===== src/rtl/checkout_total_if.sv =====
// Transaction bus between the till front end and the checkout_total stage.
// The master side drives item entry, checkout, payment and cancel; the
// slave side (checkout_total) returns the registered bill status.
interface checkout_total_if #(
  parameter int TOTAL_W = 12
) ();
  logic               item_valid;
  logic [7:0]         cur_unit_price;
  logic               checkout;
  logic               pay_valid;
  logic [TOTAL_W-1:0] pay;
  logic               cancel;
  logic [TOTAL_W-1:0] total;
  logic [3:0]         item_count;
  logic [TOTAL_W-1:0] change;
  logic               done;
  logic               short_pay;
  logic               item_full;
  logic               overflow;
  logic               busy;

  modport master (
    output item_valid, cur_unit_price, checkout, pay_valid, pay, cancel,
    input  total, item_count, change, done, short_pay, item_full, overflow, busy
  );

  modport slave (
    input  item_valid, cur_unit_price, checkout, pay_valid, pay, cancel,
    output total, item_count, change, done, short_pay, item_full, overflow, busy
  );
endinterface


===== src/rtl/checkout_total.sv =====
// Running bill accumulator for one register transaction: sums item
// subtotals with saturation, counts items up to MAX_ITEMS, then accepts a
// payment and reports change or a short payment. All outputs registered.
module checkout_total #(
  parameter int TOTAL_W   = 12,
  parameter int MAX_ITEMS = 15
) (
  input logic             clk,
  input logic             rst,
  checkout_total_if.slave bus
);

  typedef enum logic [1:0] {IDLE, ACCUM, WAIT_PAY, DONE} state_t;

  localparam logic [TOTAL_W-1:0] MAX_TOTAL = '1;
  localparam logic [3:0]         MAX_CNT   = 4'(MAX_ITEMS);

  state_t             state_p0, state_p1;
  logic [TOTAL_W-1:0] total_p0, total_p1;
  logic [3:0]         count_p0, count_p1;
  logic [TOTAL_W-1:0] change_p0, change_p1;
  logic               done_p0, done_p1;
  logic               short_p0, short_p1;
  logic               full_p0, full_p1;
  logic               ovf_p0, ovf_p1;
  logic               busy_p0, busy_p1;
  logic [TOTAL_W:0]   acc_sum;
  logic [TOTAL_W-1:0] price_ext;

  // Saturating add; the MSB of the result flags that the sum was clamped.
  function automatic logic [TOTAL_W:0] sat_add(input logic [TOTAL_W-1:0] a,
                                               input logic [TOTAL_W-1:0] b);
    logic [TOTAL_W:0] s;
    s = {1'b0, a} + {1'b0, b};
    if (s[TOTAL_W]) return {1'b1, MAX_TOTAL};
    return s;
  endfunction

  assign price_ext = TOTAL_W'(bus.cur_unit_price);
  assign acc_sum   = sat_add(total_p1, price_ext);

  // Transaction state register.
  always_ff @(posedge clk) begin
    if (rst) state_p1 <= IDLE;
    else     state_p1 <= state_p0;
  end

  // Next-state decode; cancel overrides every other request.
  always_comb begin
    state_p0 = state_p1;
    if (bus.cancel) begin
      state_p0 = IDLE;
    end else begin
      unique case (state_p1)
        IDLE:     if (bus.item_valid) state_p0 = ACCUM;
        ACCUM:    if (bus.checkout) state_p0 = WAIT_PAY;
        WAIT_PAY: if (bus.pay_valid && (bus.pay >= total_p1)) state_p0 = DONE;
        DONE:     if (bus.item_valid) state_p0 = ACCUM;
        default:  state_p0 = IDLE;
      endcase
    end
  end

  // Next values of the registered outputs for the coming edge.
  always_comb begin
    total_p0  = total_p1;
    count_p0  = count_p1;
    change_p0 = change_p1;
    done_p0   = done_p1;
    ovf_p0    = ovf_p1;
    short_p0  = 1'b0;
    if (bus.cancel) begin
      total_p0  = '0;
      count_p0  = '0;
      change_p0 = '0;
      done_p0   = 1'b0;
      ovf_p0    = 1'b0;
    end else begin
      unique case (state_p1)
        IDLE, DONE: begin
          if (bus.item_valid) begin
            total_p0  = price_ext;
            count_p0  = 4'd1;
            change_p0 = '0;
            done_p0   = 1'b0;
            ovf_p0    = 1'b0;
          end
        end
        ACCUM: begin
          // A full transaction silently drops further items.
          if (bus.item_valid && (count_p1 < MAX_CNT)) begin
            total_p0 = acc_sum[TOTAL_W-1:0];
            ovf_p0   = ovf_p1 | acc_sum[TOTAL_W];
            count_p0 = count_p1 + 4'd1;
          end
        end
        WAIT_PAY: begin
          if (bus.pay_valid) begin
            if (bus.pay >= total_p1) begin
              change_p0 = bus.pay - total_p1;
              done_p0   = 1'b1;
            end else begin
              short_p0 = 1'b1;
            end
          end
        end
        default: ;
      endcase
    end
    full_p0 = (count_p0 == MAX_CNT);
    busy_p0 = (state_p0 == ACCUM) || (state_p0 == WAIT_PAY);
  end

  // Output register stage.
  always_ff @(posedge clk) begin
    if (rst) begin
      total_p1  <= '0;
      count_p1  <= '0;
      change_p1 <= '0;
      done_p1   <= 1'b0;
      short_p1  <= 1'b0;
      full_p1   <= 1'b0;
      ovf_p1    <= 1'b0;
      busy_p1   <= 1'b0;
    end else begin
      total_p1  <= total_p0;
      count_p1  <= count_p0;
      change_p1 <= change_p0;
      done_p1   <= done_p0;
      short_p1  <= short_p0;
      full_p1   <= full_p0;
      ovf_p1    <= ovf_p0;
      busy_p1   <= busy_p0;
    end
  end

  assign bus.total      = total_p1;
  assign bus.item_count = count_p1;
  assign bus.change     = change_p1;
  assign bus.done       = done_p1;
  assign bus.short_pay  = short_p1;
  assign bus.item_full  = full_p1;
  assign bus.overflow   = ovf_p1;
  assign bus.busy       = busy_p1;

endmodule

===== src/flat_wrapper.sv =====
// flat-port wrapper written by rule: the top's interface ports become plain ports
module checkout_total_flat 
#(
  parameter int TOTAL_W   = 12,
  parameter int MAX_ITEMS = 15
)
  (clk, rst, bus_item_valid, bus_cur_unit_price, bus_checkout, bus_pay_valid, bus_pay, bus_cancel, bus_total, bus_item_count, bus_change, bus_done, bus_short_pay, bus_item_full, bus_overflow, bus_busy);
  checkout_total_if #(.TOTAL_W(TOTAL_W)) bus_i ();
  input logic clk;
  input logic rst;
  input wire logic [$bits(bus_i.item_valid)-1:0] bus_item_valid;
  input wire logic [$bits(bus_i.cur_unit_price)-1:0] bus_cur_unit_price;
  input wire logic [$bits(bus_i.checkout)-1:0] bus_checkout;
  input wire logic [$bits(bus_i.pay_valid)-1:0] bus_pay_valid;
  input wire logic [$bits(bus_i.pay)-1:0] bus_pay;
  input wire logic [$bits(bus_i.cancel)-1:0] bus_cancel;
  output wire logic [$bits(bus_i.total)-1:0] bus_total;
  output wire logic [$bits(bus_i.item_count)-1:0] bus_item_count;
  output wire logic [$bits(bus_i.change)-1:0] bus_change;
  output wire logic [$bits(bus_i.done)-1:0] bus_done;
  output wire logic [$bits(bus_i.short_pay)-1:0] bus_short_pay;
  output wire logic [$bits(bus_i.item_full)-1:0] bus_item_full;
  output wire logic [$bits(bus_i.overflow)-1:0] bus_overflow;
  output wire logic [$bits(bus_i.busy)-1:0] bus_busy;
  assign bus_i.item_valid = bus_item_valid;
  assign bus_i.cur_unit_price = bus_cur_unit_price;
  assign bus_i.checkout = bus_checkout;
  assign bus_i.pay_valid = bus_pay_valid;
  assign bus_i.pay = bus_pay;
  assign bus_i.cancel = bus_cancel;
  assign bus_total = bus_i.total;
  assign bus_item_count = bus_i.item_count;
  assign bus_change = bus_i.change;
  assign bus_done = bus_i.done;
  assign bus_short_pay = bus_i.short_pay;
  assign bus_item_full = bus_i.item_full;
  assign bus_overflow = bus_i.overflow;
  assign bus_busy = bus_i.busy;
  checkout_total #(.TOTAL_W(TOTAL_W), .MAX_ITEMS(MAX_ITEMS)) u_core (.clk(clk), .rst(rst), .bus(bus_i));
endmodule

===== config.mk =====
export PLATFORM = asap7
export DESIGN_NAME = checkout_total_flat
export DESIGN_NICKNAME = d
export VERILOG_FILES = /design/src/rtl/checkout_total_if.sv /design/src/rtl/checkout_total.sv /design/src/flat_wrapper.sv
export SDC_FILE = /design/constraint.sdc
export NUM_CORES = 1
export LEC_CHECK = 0
export BUFFER_PORTS_ARGS = -buffer_cell BUFx2_ASAP7_75t_R
export CORE_AREA = 1 1 9.8 10
export CORNER = TC
export DETAILED_ROUTE_END_ITERATION = 10
export DIE_AREA = 0 0 10.8 11
export PLACE_DENSITY = 0.92
export SLEW_MARGIN = 20
export SYNTH_ARGS = -nofsm -noshare
export SYNTH_HDL_FRONTEND = slang
export SYNTH_SLANG_ARGS = --single-unit

===== constraint.sdc =====
# times in ps, capacitances in fF
create_clock -name clk -period 474 [get_ports clk]
set_input_delay 23.7 -clock clk [delete_from_list [all_inputs] [get_ports clk]]
set_output_delay 23.7 -clock clk [all_outputs]
set_load 2 [all_outputs]

# After elaboration in Yosys (flattened, before gate mapping)
# Cells that the tools add are included.
[classes] n_addsub=3 multipliers=0 div=0 order_cmp=2 n_eq_ne=10 shift=0 n_mux=26 bitwise_logic=3 n_reduce_logical=11
[op_table] op="$mux 12" count=5
[op_table] op="$pmux 12 s2" count=2
[op_table] op="$mux 13" count=2
[op_table] op="$add 12x8->13" count=1
[op_table] op="$ge 12x12->1" count=1
[op_table] op="$mux 4" count=3
[op_table] op="$sub 12x12->12" count=1
[op_table] op="$mux 2" count=4
[op_table] op="$pmux 4 s2" count=1
[op_table] op="$eq 2x2->1 const B" count=3
[op_table] op="$mux 1" count=6
[op_table] op="$ne 2x1->1 const B" count=3
[op_table] op="$pmux 2 s3" count=1
[op_table] op="$add 4x1->4 const B" count=1
[op_table] op="$eq 2x1->1 const B" count=2
[op_table] op="$eq 4x4->1 const B" count=1
[op_table] op="$lt 4x4->1 const B" count=1
[op_table] op="$pmux 1 s2" count=2
[op_table] op="$reduce_and 4->1" count=1
[op_table] op="$reduce_bool 2->1" count=2
[op_table] op="$reduce_or 2->1" count=2
[op_table] op="$reduce_or 4->1" count=1
[op_table] op="$reduce_and 3->1" count=1
[op_table] op="$logic_and 1x1->1" count=2
[op_table] op="5 further kinds" count=6
[totals] ff_bits=35 latch_bits=0 ram_bits=0 rom_bits=0 input_bits=26 out_inout_bits=33 elab_cells=64 n_memories=0

# Depth between registers and ports, before layout
# Gate-level depths: netlist of the first run.
[depth] depth_word=7 depth_mapped=11 ltp_nobuf=11

# Least setup slack after synthesis of the first run
# Ideal clock, no wire load.
[synth_path] path_type="flip-flop to flip-flop" from="register u_core.total_p1[0], in the netlist u_core.bus.total[0]" to="register u_core.change_p1[7], in the netlist u_core.bus.change[7]" setup_time_ps=21.6 arrival_time_ps=354.5 required_ps=452.4 setup_slack_ps=97.9 path_stages_with_launch=11 n_path_buf=0 synth_period_minus_slack_ps=376.1 path_cell_list="DFFHQNx1 -> NOR2x1 -> FAx1 -> INVx1 -> FAx1 -> MAJx2 -> OA211x2 -> OA21x2 -> XNOR2x2 -> OR5x1 -> AOI21x1"
[synth_via] elab_chain_len=4 elab_cells_between_ends=7 classes_between="1 x add/sub; 1 x order compare; 1 x eq/ne; 3 x mux; 1 x reduce/logical"
[synth_rtl] element="start, declared" line_no="checkout_total.sv:19" rtl="logic [TOTAL_W-1:0] total_p0, total_p1;"
[synth_rtl] element="start signal, assigned" line_no="checkout_total.sv:126" rtl="total_p1 <= total_p0;"
[synth_rtl] element="$sub 12x12->12" line_no="checkout_total.sv:100" rtl="change_p0 = bus.pay - total_p1;"
[synth_rtl] element="$mux 12" line_no="checkout_total.sv:99" rtl="if (bus.pay >= total_p1) begin"
[synth_rtl] element="$mux 12" line_no="checkout_total.sv:98" rtl="if (bus.pay_valid) begin"
[synth_rtl] element="$pmux 12 s2" line_no="checkout_total.sv:79" rtl="unique case (state_p1)"
[synth_rtl] element="end signal, assigned" line_no="checkout_total.sv:128" rtl="change_p1 <= change_p0;"
[synth_rtl] element="end, declared" line_no="checkout_total.sv:21" rtl="logic [TOTAL_W-1:0] change_p0, change_p1;"
# Parallel ways exist; a longest one is shown, timed or not. The select of a mux whose other input is x is not followed.
# A chain may end at the register's enable or synchronous reset.

# Worst setup path after layout of the first run
# Same ends and word-level chain as after synthesis.

==> qor.yml, run 1 <==
pwr:
  leakage_nw: 44.1
  totalPowerFinal_w: 0.000210
  p_per_area_nw_per_um2: 4310
  ir_drop_v: 0.00146
worst_hold_path:
  holdPathEnd: "u_core.bus.item_count[0]"
  holdPathStages: 3
  hold_path.class: "in -> reg"
  hp-start: "bus_cancel"
cells_and_area:
  diodes: 0
  multiInputGateArea_um2: 28.7
  area_delta_synth_final_pct: 14.2
  fillers: 390
  post_route_cells_drive_above_1_share: 0.478
  fin_nets: 438
  stdcell_count: 476
  seq_area_um2: 10.2
  fin_util: 0.624
synth:
  syn_area_um2: 42.6
  ys_async_sr_fraction: 0
  syn-num-nets: 386
  syn_avg_cell_area_um2: 0.119
  synth_common_cells: "INVx1, DFFHQNx1, OA21x2, AND2x2, OR3x1"
  yosysTopAreaCell: "DFFHQNx1"
  yosysTopAreaCellShare: 0.240
  synth_area_leaders: "DFFHQNx1, XNOR2x2, OA21x2"
  seq_area_frac_synth: 0.240
  ys_seq_elements: 35
  synth_cell_types: 39
  yosysWarnings: 1
  syn_inst: 357
  yosys_most_used_dff: "DFFHQNx1"
  yosysMostFrequentCell: "INVx1"
clocking:
  cts.path.max_buffers: 2
  path_clk_slew_ps: 36
  clock_latency_ps: 54
  cts_setup_buffers: 0
  cts_buffers: 5
  cts_root_buffer: "BUFx2"
  cts_tree: "done"
  cts_resized: 0
  cts_num_sinks: 35
  cts_max_level: 2
sta:
  tightest_slew_ps: 153
  fin_worst_skew_ps: 5.89
  hold_violations: 0
  final_max_slew_viol_count: 0
  period_minus_slack_ps: 395
  setup_tns_ps: 0
  slew_headroom: 0.522
  rsz0062_at_grt: "false"
  hold_ws_ps: 5.90
  fmax_mhz: 2530
  setup-violations-final: 0
  fin_crit_sh: 0.832
worst_setup_path:
  r2r_cells: 10
  rr_startpoint: "u_core.bus.total[0]"
  crit_type: "reg -> reg"
  reg2reg_slack_ps: 79
  cp_max_fo: 4
  worstPathArrival_ps: 434
  start_kind: "flip-flop"
  required_ps: 513
  end_kind: "flip-flop"
  r2r_end: "u_core.bus.change[7]"
drt:
  drt_iter0_markers: 132
  num_vias: 3461
  ant_nets: 0
  drt-vias-per-instance: 7.27
  dr.pass1.iters: 4
  wl_per_cell_um: 1.81
  wl_um: 863
  route.detailed.drc: 0
place:
  gp_congestion: 0.600
  io_buffers: 58
  dp.cells: 465
  place_hpwl_um: 673
status:
  status: "completed"
die:
  rows: 33
  die_h_um: 11
  io_pins: 59
  start_util: 0.546
  die_area_um2: 119
  die_width_um: 10.8
  core_um2: 77.9
global_routing:
  overflow: 0
  grt_max_degree: 23
  grt_use_total: 0.0905
  grt_first_pass_wirelength_um: 1410
  grt_pass1_vias: 3231
job:
  max_cap_viol_count: 0
-- routing by layer --
layer  vias to the layer above  wire length, um  GRT usage
M1                        1338                -          -
M2                        1827              289      0.192
M3                         250              440      0.192
M4                          46               94     0.0238
M5                           0               38     0.0308
M6                           0                0          0
M7                           -                0          0
-- placed cells by master, fill, tap and decap left out --
cell	n
AND2x2	21
AND3x1	9
AND3x2	1
AND4x1	1
AND5x1	4
AO211x2	1
AO21x1	16
AO21x2	1
AO221x1	5
AO22x1	8
AO31x2	1
AO32x1	8
AOI211x1	5
AOI21x1	10
BUFx10	3
BUFx2	66
BUFx3	1
DFFHQNx1	35
FAx1	3
INVx1	43
INVx2	5
INVx3	1
INVx5	1
MAJx2	9
NAND2x1	18
NOR2x1	14
NOR3x1	3
OA211x2	18
OA21x2	22
OA22x2	2
OA31x2	1
OAI21x1	4
OR2x2	16
OR3x1	20
OR4x1	4
OR5x1	3
XNOR2x1	1
XNOR2x2	17
XOR2x2	9
-- sequential cells by signal, summed over array words and instances, names as in the netlist --
signal                 cells
u_core.bus.item_count      4
u_core.bus.overflow        1
u_core.bus.busy            1
u_core.bus.done            1
u_core.bus.total          12
u_core.bus.item_full       1
u_core.state_p1            2
u_core.bus.short_pay       1
u_core.bus.change         12
-- power breakdown --
| group | switching [W] | total [W] | internal [W] |
|---|---|---|---|
| Clock | 0.0000303 | 0.0000674 | 0.0000371 |
| Sequential | 0.00000233 | 0.0000907 | 0.0000884 |
| Combinational | 0.0000259 | 0.0000517 | 0.0000258 |
-- what timing repair did --
item	in CTS	in global routing
hold buffers	3	0
hold endpoints to repair	4	0
endpoints found under the setup margin	0	0
-- worst max-delay path, cell delays in order (launching register included) --
cell and delay (ps):
DFFHQNx1 73, NOR2x1 27, FAx1 36, INVx1 20, FAx1 35, MAJx2 34
OA211x2 33, OA21x2 26, XNOR2x2 34, OR5x1 48, AOI21x1 13
-- area by class of cell --
type,count,share of cell area
inverter,50,0.0482
sequential,35,0.210
multi-input combinational,255,0.589
timing repair buffer,62,0.0932
clock buffer,8,0.0201
tap,66,0.0396
-- worst max-delay path by stage --
stage | start | end | cells past startpoint
finish | u_core.bus.total[0] | u_core.bus.change[7] | 10
detailed placement | u_core.bus.total[0] | u_core.bus.change[11] | 11
global route | u_core.bus.total[0] | u_core.bus.change[7] | 10
global placement | u_core.bus.total[0] | u_core.bus.change[11] | 11
floorplan | u_core.bus.total[0] | u_core.bus.change[7] | 10
CTS | u_core.bus.total[0] | u_core.bus.change[7] | 10
-- metrics by stage --
stage	cell area, um2	setup WS (ps)
after floorplan	42.6	97.9
after global placement	47.5	91.1
after detailed placement	47.5	84.6
after CTS	48.7	81.3
after global routing	48.7	68.7
final	48.7	79.4
-- logic make-up after synthesis --
| kind of cell | count (synthesis) | share of synthesized area |
|---|---|---|
| AND/OR/NAND/NOR | 114 | 0.246 |
| buffers and inverters | 67 | 0.0873 |
| XOR/XNOR | 27 | 0.102 |
| adder cells (fa/ha/maj) | 12 | 0.0421 |
| AO/OA/AOI/OAI | 102 | 0.283 |
| flip-flops | 35 | 0.240 |
(Power assumes the default switching activity.)
==> inputs of run 2 (changes only) <==
--- a/config.mk
+++ b/config.mk
@@ -5,12 +5,13 @@
 export SDC_FILE = /design/constraint.sdc
 export NUM_CORES = 1
 export LEC_CHECK = 0
+export ABC_AREA = 1
 export BUFFER_PORTS_ARGS = -buffer_cell BUFx2_ASAP7_75t_R
-export CORE_AREA = 1 1 9.8 10
+export CORE_AREA = 1 1 10.4 10.6
 export CORNER = TC
 export DETAILED_ROUTE_END_ITERATION = 10
-export DIE_AREA = 0 0 10.8 11
-export PLACE_DENSITY = 0.92
+export DIE_AREA = 0 0 11.4 11.6
+export PLACE_DENSITY = 0.89
 export SLEW_MARGIN = 20
 export SYNTH_ARGS = -nofsm -noshare
 export SYNTH_HDL_FRONTEND = slang
==> constraint.sdc (replaced) <==
# times in ps, capacitances in fF
create_clock -name clk -period 325 [get_ports clk]
set_input_delay 16.25 -clock clk [delete_from_list [all_inputs] [get_ports clk]]
set_output_delay 16.25 -clock clk [all_outputs]
set_load 2 [all_outputs]
==> run 2 against run 1 <==
  * Non-clock buffer count rose by 24
  * Core utilization fell by 1.7 points
  * Total power rose by 60%
  * Via count fell by 0.49%
  * Setup slack got worse by 72 ps
  * Combinational power rose by 84%
  * Clock-buffer cell count did not move
  * Cell count rose by 17%
  * First-iteration DRC count fell by 70%
  * Area after synthesis rose by 4.8%
  * Critical path type unchanged
  * Highest routed layer unchanged
==> qor.yml, run 2 <==
worst_setup_path:
  required_ps: 363  # -150 ps
  end_kind: "flip-flop"
  worstPathArrival_ps: 356  # -78 ps
  start_kind: "flip-flop"
  rr_startpoint: "u_core.bus.total[0]"
  crit_type: "reg -> reg"
  r2r_cells: 12  # +2
  reg2reg_slack_ps: 7  # -72 ps
  cp_slowest_cell: "DFFHQNx1"
  cp_max_fo: 3  # -1
  cpPeakStageDelay_ps: 64  # -9 ps
  crit_chain: "NOR2x1 > FAx1 > INVx1 > OA21x2 > INVx2 > AOI21x1 > BUFx3 > NOR2x1 > OAI21x1 > AND3x1 > OAI21x1 > AOI21x1"
  r2r_end: "u_core.bus.change[10]"
pwr:
  ir_drop_v: 0.00212  # +46%
  swShare: 0.308  # +0.0295
  p_clk_frac: 0.322  # about the same
  seqPwrFrac: 0.394  # -0.039
  leakage_nw: 47.5  # +7.8%
  power_frac_comb: 0.284  # +0.038
  p_per_area_nw_per_um2: 6240  # +45%
  internal_power_w: 0.000231  # +53%
  totalPowerFinal_w: 0.000335  # +60%
  switching_power_w: 0.000103  # +76%
synth:
  synth-simple-area-share: 0.296  # +0.0503
  syn_inst: 399  # +12%
  synthAdderAreaFrac: 0.0137  # -0.0284
  yosysMostFrequentCell: "INVx1"
  yosysTopAreaCellShare: 0.229  # -0.0109
  synth_compound_area_frac: 0.272  # -0.0112
  yosysTopAreaCell: "DFFHQNx1"
  synth_comb_area_leader: "simple AND/OR/NAND/NOR gates"
  synth_cell_types: 28  # -28%
  seq_area_frac_synth: 0.229  # -0.0109
  syn_area_um2: 44.6  # +4.8%
  synth_xor_area_frac: 0.0863  # -0.0157
  yosys_most_used_dff: "DFFHQNx1"
  synth_common_cells: "INVx1, NAND2x1, AOI21x1, DFFHQNx1, NOR2x1"
  ys_seq_elements: 35  # unchanged
  synth_area_leaders: "DFFHQNx1, NAND2x1, AOI21x1"
  syn_avg_cell_area_um2: 0.112  # -6.3%
  yosysWarnings: 1  # unchanged
  ys_async_sr_fraction: 0  # unchanged
  syn-num-nets: 428  # +11%
cells_and_area:
  final_common_cell: "BUFx2"
  fillers: 452  # +16%
  fin_util: 0.607  # -0.0171
  post_route_cells_drive_above_1_share: 0.348  # -0.130
  seq_area_um2: 10.2  # +0.14%
  fin_nets: 513  # +17%
  stdcell_count: 555  # +17%
  multiInputGateArea_um2: 30.0  # +4.8%
  area_delta_synth_final_pct: 20.1
  layout_common_cells: "BUFx2, INVx1, NAND2x1"
  diodes: 0  # unchanged
die:
  core_um2: 88.3  # +13%
  die_h_um: 11.6  # +5.5%
  die_width_um: 11.4  # +5.6%
  die_area_um2: 132  # +11%
  rows: 35  # +6.1%
  io_pins: 59  # unchanged
  start_util: 0.505  # -0.0410
place:
  dp.cells: 532  # +14%
  place_hpwl_um: 725  # +7.7%
  io_buffers: 58  # unchanged
  place_ws_ps: 4.97  # -79.6 ps
  gp_congestion: 0.570  # -4.9%
sta:
  final_max_slew_viol_count: 0  # unchanged
  fin_crit_sh: 0.978  # +0.145
  tightest_slew_ps: 92.8  # -60.3 ps
  slew_headroom: 0.710  # +0.188
  rsz0062_at_grt: "true"
  hold_violations: 0  # unchanged
  layout_setup_ws_ps: 7.22  # -72.2 ps
  hold_ws_ps: 2.75  # -3.15 ps
  fin_worst_skew_ps: 6.69  # +0.804 ps
  setup-violations-final: 0  # unchanged
  fmax_mhz: 3150  # +24%
  period_minus_slack_ps: 318  # -76.8 ps
clocking:
  cts_buffers: 5  # unchanged
  cts_num_sinks: 35  # unchanged
  clock_latency_ps: 55  # about the same
  cts.path.max_buffers: 2  # unchanged
  cts_max_level: 2  # unchanged
  path_clk_slew_ps: 36  # about the same
  cts_root_buffer: "BUFx2"
  cts_tree: "done"
global_routing:
  grt_first_pass_wirelength_um: 1430  # +1.2%
  grt_use_total: 0.0810  # -0.00953
  grt_max_degree: 15  # -35%
  overflow: 0  # unchanged
  grt_pass1_vias: 3329  # +3.0%
drt:
  wl_m2_um: 297  # +2.8%
  drt-vias-per-instance: 6.21  # -15%
  wl_m4_um: 86  # -8.5%
  dr.pass1.iters: 3  # -1
  wl_um: 864  # +0.12%
  route.detailed.drc: 0  # unchanged
  num_vias: 3444  # -0.49%
  wl_per_cell_um: 1.56  # -14%
  drt_iter0_markers: 40  # -70%
  ant_nets: 0  # unchanged
  m3WireLength_um: 448  # +1.8%
worst_hold_path:
  holdPathEnd: "u_core.bus.change[0]"
  holdPathStages: 4  # +1
  hold_path.class: "in -> reg"
  hp-start: "bus_pay[0]"
job:
  max_cap_viol_count: 0  # unchanged
status:
  status: "completed"
-- run 2: cell types whose count changed after synthesis, sizes merged, moves of 18 or more --
| cell | previous run | this run |
|---|---|---|
| OAI21 | 4 | 33 |
| NAND2 | 18 | 68 |
| OA211 | 18 | 0 |
| INV | 50 | 77 |
| NOR2 | 14 | 37 |
| AOI21 | 10 | 41 |
-- run 2: cells by family after synthesis --
logic type	after synthesis
and+or+nand+nor	143
buffers and inverters	86
AOI/OAI and AO/OA	108
DFF	35
xor gates and xnor gates	24
adders and majority gates	3
-- run 2: per-layer routing --
metal | up-vias | global-route usage | share of wire
M7 | - | 0 | 0
M6 | 0 | 0 | 0
M5 | 0 | 0.0240 | 0.037
M4 | 37 | 0.0195 | 0.10
M3 | 192 | 0.180 | 0.52
M2 | 1810 | 0.167 | 0.34
M1 | 1405 | - | -
-- run 2: power by group through the flow --
stage               combinational, W  clock (W)  sequential [W]
CTS                        0.0000929   0.000108        0.000132
finish                     0.0000950   0.000108        0.000132
detailed placement         0.0000911          0        0.000138
global placement           0.0000898          0        0.000137
global route               0.0000992   0.000112        0.000132
floorplan                  0.0000757          0        0.000137
-- run 2: area by class of cell --
cell class / instances / area share
flip-flops and latches: 35 / 0.191
clock buffers: 8 / 0.0201
repair buffers: 86 / 0.125
well taps: 70 / 0.0381
inverters: 77 / 0.0661
multi-input cells: 279 / 0.560
-- run 2: critical path: cells and delay by family (launching register included) --
kind / cells / cell delay (ps)
AOI/OAI and AO/OA: 5 / 89
and+or+nand+nor: 3 / 73
DFF: 1 / 64
buffers and inverters: 3 / 52
adders and majority gates: 1 / 22
-- run 2: timing repair --
action                                  CTS  global route
resized for setup                         0             4
setup buffers                             0             6
endpoints found under the setup margin    0            19
hold buffers                              8             0
hold endpoints to repair                  6             0
-- run 2: worst max-delay path by stage --
stage,slack (ps),startpoint,cells past startpoint,endpoint
finish,7,u_core.bus.total[0],12,u_core.bus.change[10]
global route,-0.7,u_core.bus.total[0],11,u_core.bus.change[10]
CTS,1,u_core.bus.total[0],11,u_core.bus.change[5]
detailed placement,5,u_core.bus.total[0],11,u_core.bus.change[2]
global placement,12,u_core.bus.total[4],10,u_core.bus.total[4]
floorplan,-16,u_core.bus.total[1],12,u_core.bus.change[0]
-- run 2: through the flow --
step | instance area, um2 | setup TNS [ps]
floorplan | 44.7 | -165
global placement | 51.1 | 0
detailed placement | 51.1 | 0
CTS | 52.8 | 0
global route | 53.6 | -0.664
finish | 53.6 | 0
==> inputs of run 3 (changes only) <==
--- a/config.mk
+++ b/config.mk
@@ -5,12 +5,12 @@
 export SDC_FILE = /design/constraint.sdc
 export NUM_CORES = 1
 export LEC_CHECK = 0
-export ABC_AREA = 1
+export ABC_AREA = 0
 export BUFFER_PORTS_ARGS = -buffer_cell BUFx2_ASAP7_75t_R
-export CORE_AREA = 1 1 10.4 10.6
+export CORE_AREA = 1 1 10.2 10.4
 export CORNER = TC
 export DETAILED_ROUTE_END_ITERATION = 10
-export DIE_AREA = 0 0 11.4 11.6
+export DIE_AREA = 0 0 11.2 11.4
 export PLACE_DENSITY = 0.89
 export SLEW_MARGIN = 20
 export SYNTH_ARGS = -nofsm -noshare
==> run 3 against run 2 <==
  * The flow now finishes with violations (negative setup slack)
  * Total power decreased by 14%
  * Fmax down 12%
  * Core utilization is 1.8 points higher
  * Cell count decreased by 7.0%
  * Design area shrank 2.3%
  * Critical endpoint is now u_core.bus.change[7]
==> qor.yml, run 3 (same netlist as run 1, synthesis figures left out) <==
status:
  status: "finished, violations left"
  violations: "negative setup slack"
place:
  place_hpwl_um: 697  # -3.9%
  gp_congestion: 0.584  # +2.5%
  io_buffers: 58  # unchanged
drt:
  dr.pass1.iters: 3  # unchanged
  drt_iter0_markers: 67  # +68%
  wl_um: 893  # +3.4%
  drt-vias-per-instance: 6.87  # +11%
  ant_nets: 0  # unchanged
  num_vias: 3545  # +2.9%
  route.detailed.drc: 0  # unchanged
  wl_per_cell_um: 1.73  # +11%
worst_setup_path:
  crit_buf_inv: 1  # -2
  cp_max_fo: 3  # unchanged
  crit_type: "reg -> reg"
  r2r_end: "u_core.bus.change[7]"
  crit_family: "adder cells"
  crit_path_frequent_cell: "FAx1"
  crit_chain: "NOR2x1 > FAx1 > INVx1 > FAx1 > MAJx2 > OA211x2 > OA21x2 > XNOR2x2 > OR5x1 > AOI21x1"
  cp-startpoint: "u_core.bus.total[0]"
  cpPeakStageDelay_ps: 62  # -2 ps
  cp_slowest_cell: "DFFHQNx1"
  worstPathArrival_ps: 401  # +45 ps
  r2r_cells: 10  # -2
  reg2reg_slack_ps: -38  # -45 ps
  end_kind: "flip-flop"
  start_kind: "flip-flop"
  cp_num_cells: 10  # -2
  rr_startpoint: "u_core.bus.total[0]"
  cp-endpoint: "u_core.bus.change[7]"
  required_ps: 363  # about the same
die:
  rows: 34  # -2.9%
  die_h_um: 11.4  # -1.7%
  die_width_um: 11.2  # -1.8%
  io_pins: 59  # unchanged
  core_um2: 83.8  # -5.1%
  die_area_um2: 128  # -3.4%
  start_util: 0.508  # +0.00298
pwr:
  switching_power_w: 0.0000853  # -17%
  internal_power_w: 0.000202  # -13%
  seqPwrFrac: 0.455  # +0.061
  p_clk_frac: 0.252  # -0.070
  totalPowerFinal_w: 0.000288  # -14%
  ir_drop_v: 0.00208  # -1.8%
  leakage_nw: 51.7  # +8.9%
  p_per_area_nw_per_um2: 5490  # -12%
  swShare: 0.297  # -0.0114
  power_frac_comb: 0.292  # +0.008
cells_and_area:
  post_route_cells_drive_above_1_share: 0.527  # +0.178
  fin_nets: 476  # -7.2%
  area_delta_synth_final_pct: 22.9
  diodes: 0  # unchanged
  final_common_cell: "BUFx2"
  layout_common_cells: "BUFx2, INVx1, DFFHQNx1"
clocking:
  cts_buffers: 5  # unchanged
  cts_root_buffer: "BUFx2"
  cts_tree: "done"
  cts.path.max_buffers: 2  # unchanged
  path_clk_slew_ps: 34  # -2 ps
  cts_num_sinks: 35  # unchanged
  clock_latency_ps: 53  # -2 ps
  cts_max_level: 2  # unchanged
sta:
  layout_setup_ws_ps: -38.0  # -45.2 ps
  setup-violations-final: 14  # +14
  period_minus_slack_ps: 363  # +45.2 ps
  final_max_slew_viol_count: 0  # unchanged
  fin_worst_skew_ps: 5.00  # -1.69 ps
  hold_violations: 0  # unchanged
  rsz0062_at_grt: "true"
  slew_headroom: 0.517  # -0.193
  hold_ws_ps: 5.31  # +2.56 ps
  fmax_mhz: 2750  # -12%
  fin_crit_sh: 1.12  # +0.139
  tightest_slew_ps: 155  # +61.9 ps
global_routing:
  grt_first_pass_wirelength_um: 1430  # -0.21%
  grt_pass1_vias: 3320  # -0.27%
  grt_max_degree: 23  # +8
  grt_use_total: 0.0838  # +0.00277
  overflow: 0  # unchanged
worst_hold_path:
  holdPathStages: 4  # unchanged
  hp-start: "rst"
  hold_path.class: "in -> reg"
job:
  max_cap_viol_count: 0  # unchanged
## run 3: cell types whose count changed in the layout (fill, tap and decap cells not counted), moves of 16 or more
| cell | previous run | this run |
|---|---|---|
| OAI21x1 | 33 | 4 |
| NOR2x1 | 35 | 14 |
| OR3x1 | 4 | 20 |
| INVx1 | 67 | 43 |
| OA211x2 | 0 | 18 |
| AOI21x1 | 41 | 10 |
| NAND2x1 | 64 | 16 |
## run 3: metal layers
metal	up-vias	routed length, um	GRT usage
M7	-	0	0
M6	0	0	0
M5	2	46	0.0360
M4	55	100	0.0216
M3	235	445	0.175
M2	1838	299	0.173
M1	1415	-	-
## run 3: worst min path at each step
stage | to | slack, ps
global route | u_core.bus.item_count[3] | 1
detailed placement | u_core.bus.item_count[0] | 38
global placement | u_core.bus.item_count[0] | 37
finish | u_core.bus.item_count[3] | 5
floorplan | u_core.bus.item_count[0] | 13
CTS | u_core.bus.short_pay | 2
## run 3: power by group through the flow
| stage | combinational (W) | clock (W) | sequential, W |
|---|---|---|---|
| after global placement | 0.0000783 | 0 | 0.000137 |
| final | 0.0000840 | 0.0000726 | 0.000131 |
| after floorplan | 0.0000609 | 0 | 0.000136 |
| after CTS | 0.0000820 | 0.0000721 | 0.000131 |
| after global routing | 0.0000871 | 0.0000760 | 0.000131 |
| after detailed placement | 0.0000793 | 0 | 0.000137 |
## run 3: repair_timing
item,4_1_cts,5_1_grt
setup buffers,6,5
endpoints found under the setup margin,5,18
endpoints found under the hold margin,5,1
hold buffers,5,1
cloned,1,1
pin swaps,16,13
gates resized for setup,2,3
## run 3: final cells by class
type                    count  area (um2)
clock buffers               8       0.671
fillers                   420        31.4
inverters                  50        2.35
multi-input cells         256        29.1
flip-flops and latches     35        10.2
well taps                  68        1.98
repair buffers             99        8.08
## run 3: stage by stage
step                setup TNS (ps)  utilization  cell area [um2]  setup slack (ps)  std cells
floorplan                    -95.0            -             42.8             -45.3        357
global placement             -70.3        0.594             49.8             -30.6        489
detailed placement           -95.4        0.594             49.8             -39.3        489
CTS                           -173        0.616             51.6             -41.4        509
global route                  -308        0.625             52.4             -49.8        516
finish                        -157        0.625             52.4             -38.0        516
## run 3: worst min-delay path: cells and delay by family
family | cells | cell delay (ps)
buf+inv | 3 | 40
simple gates | 1 | 20
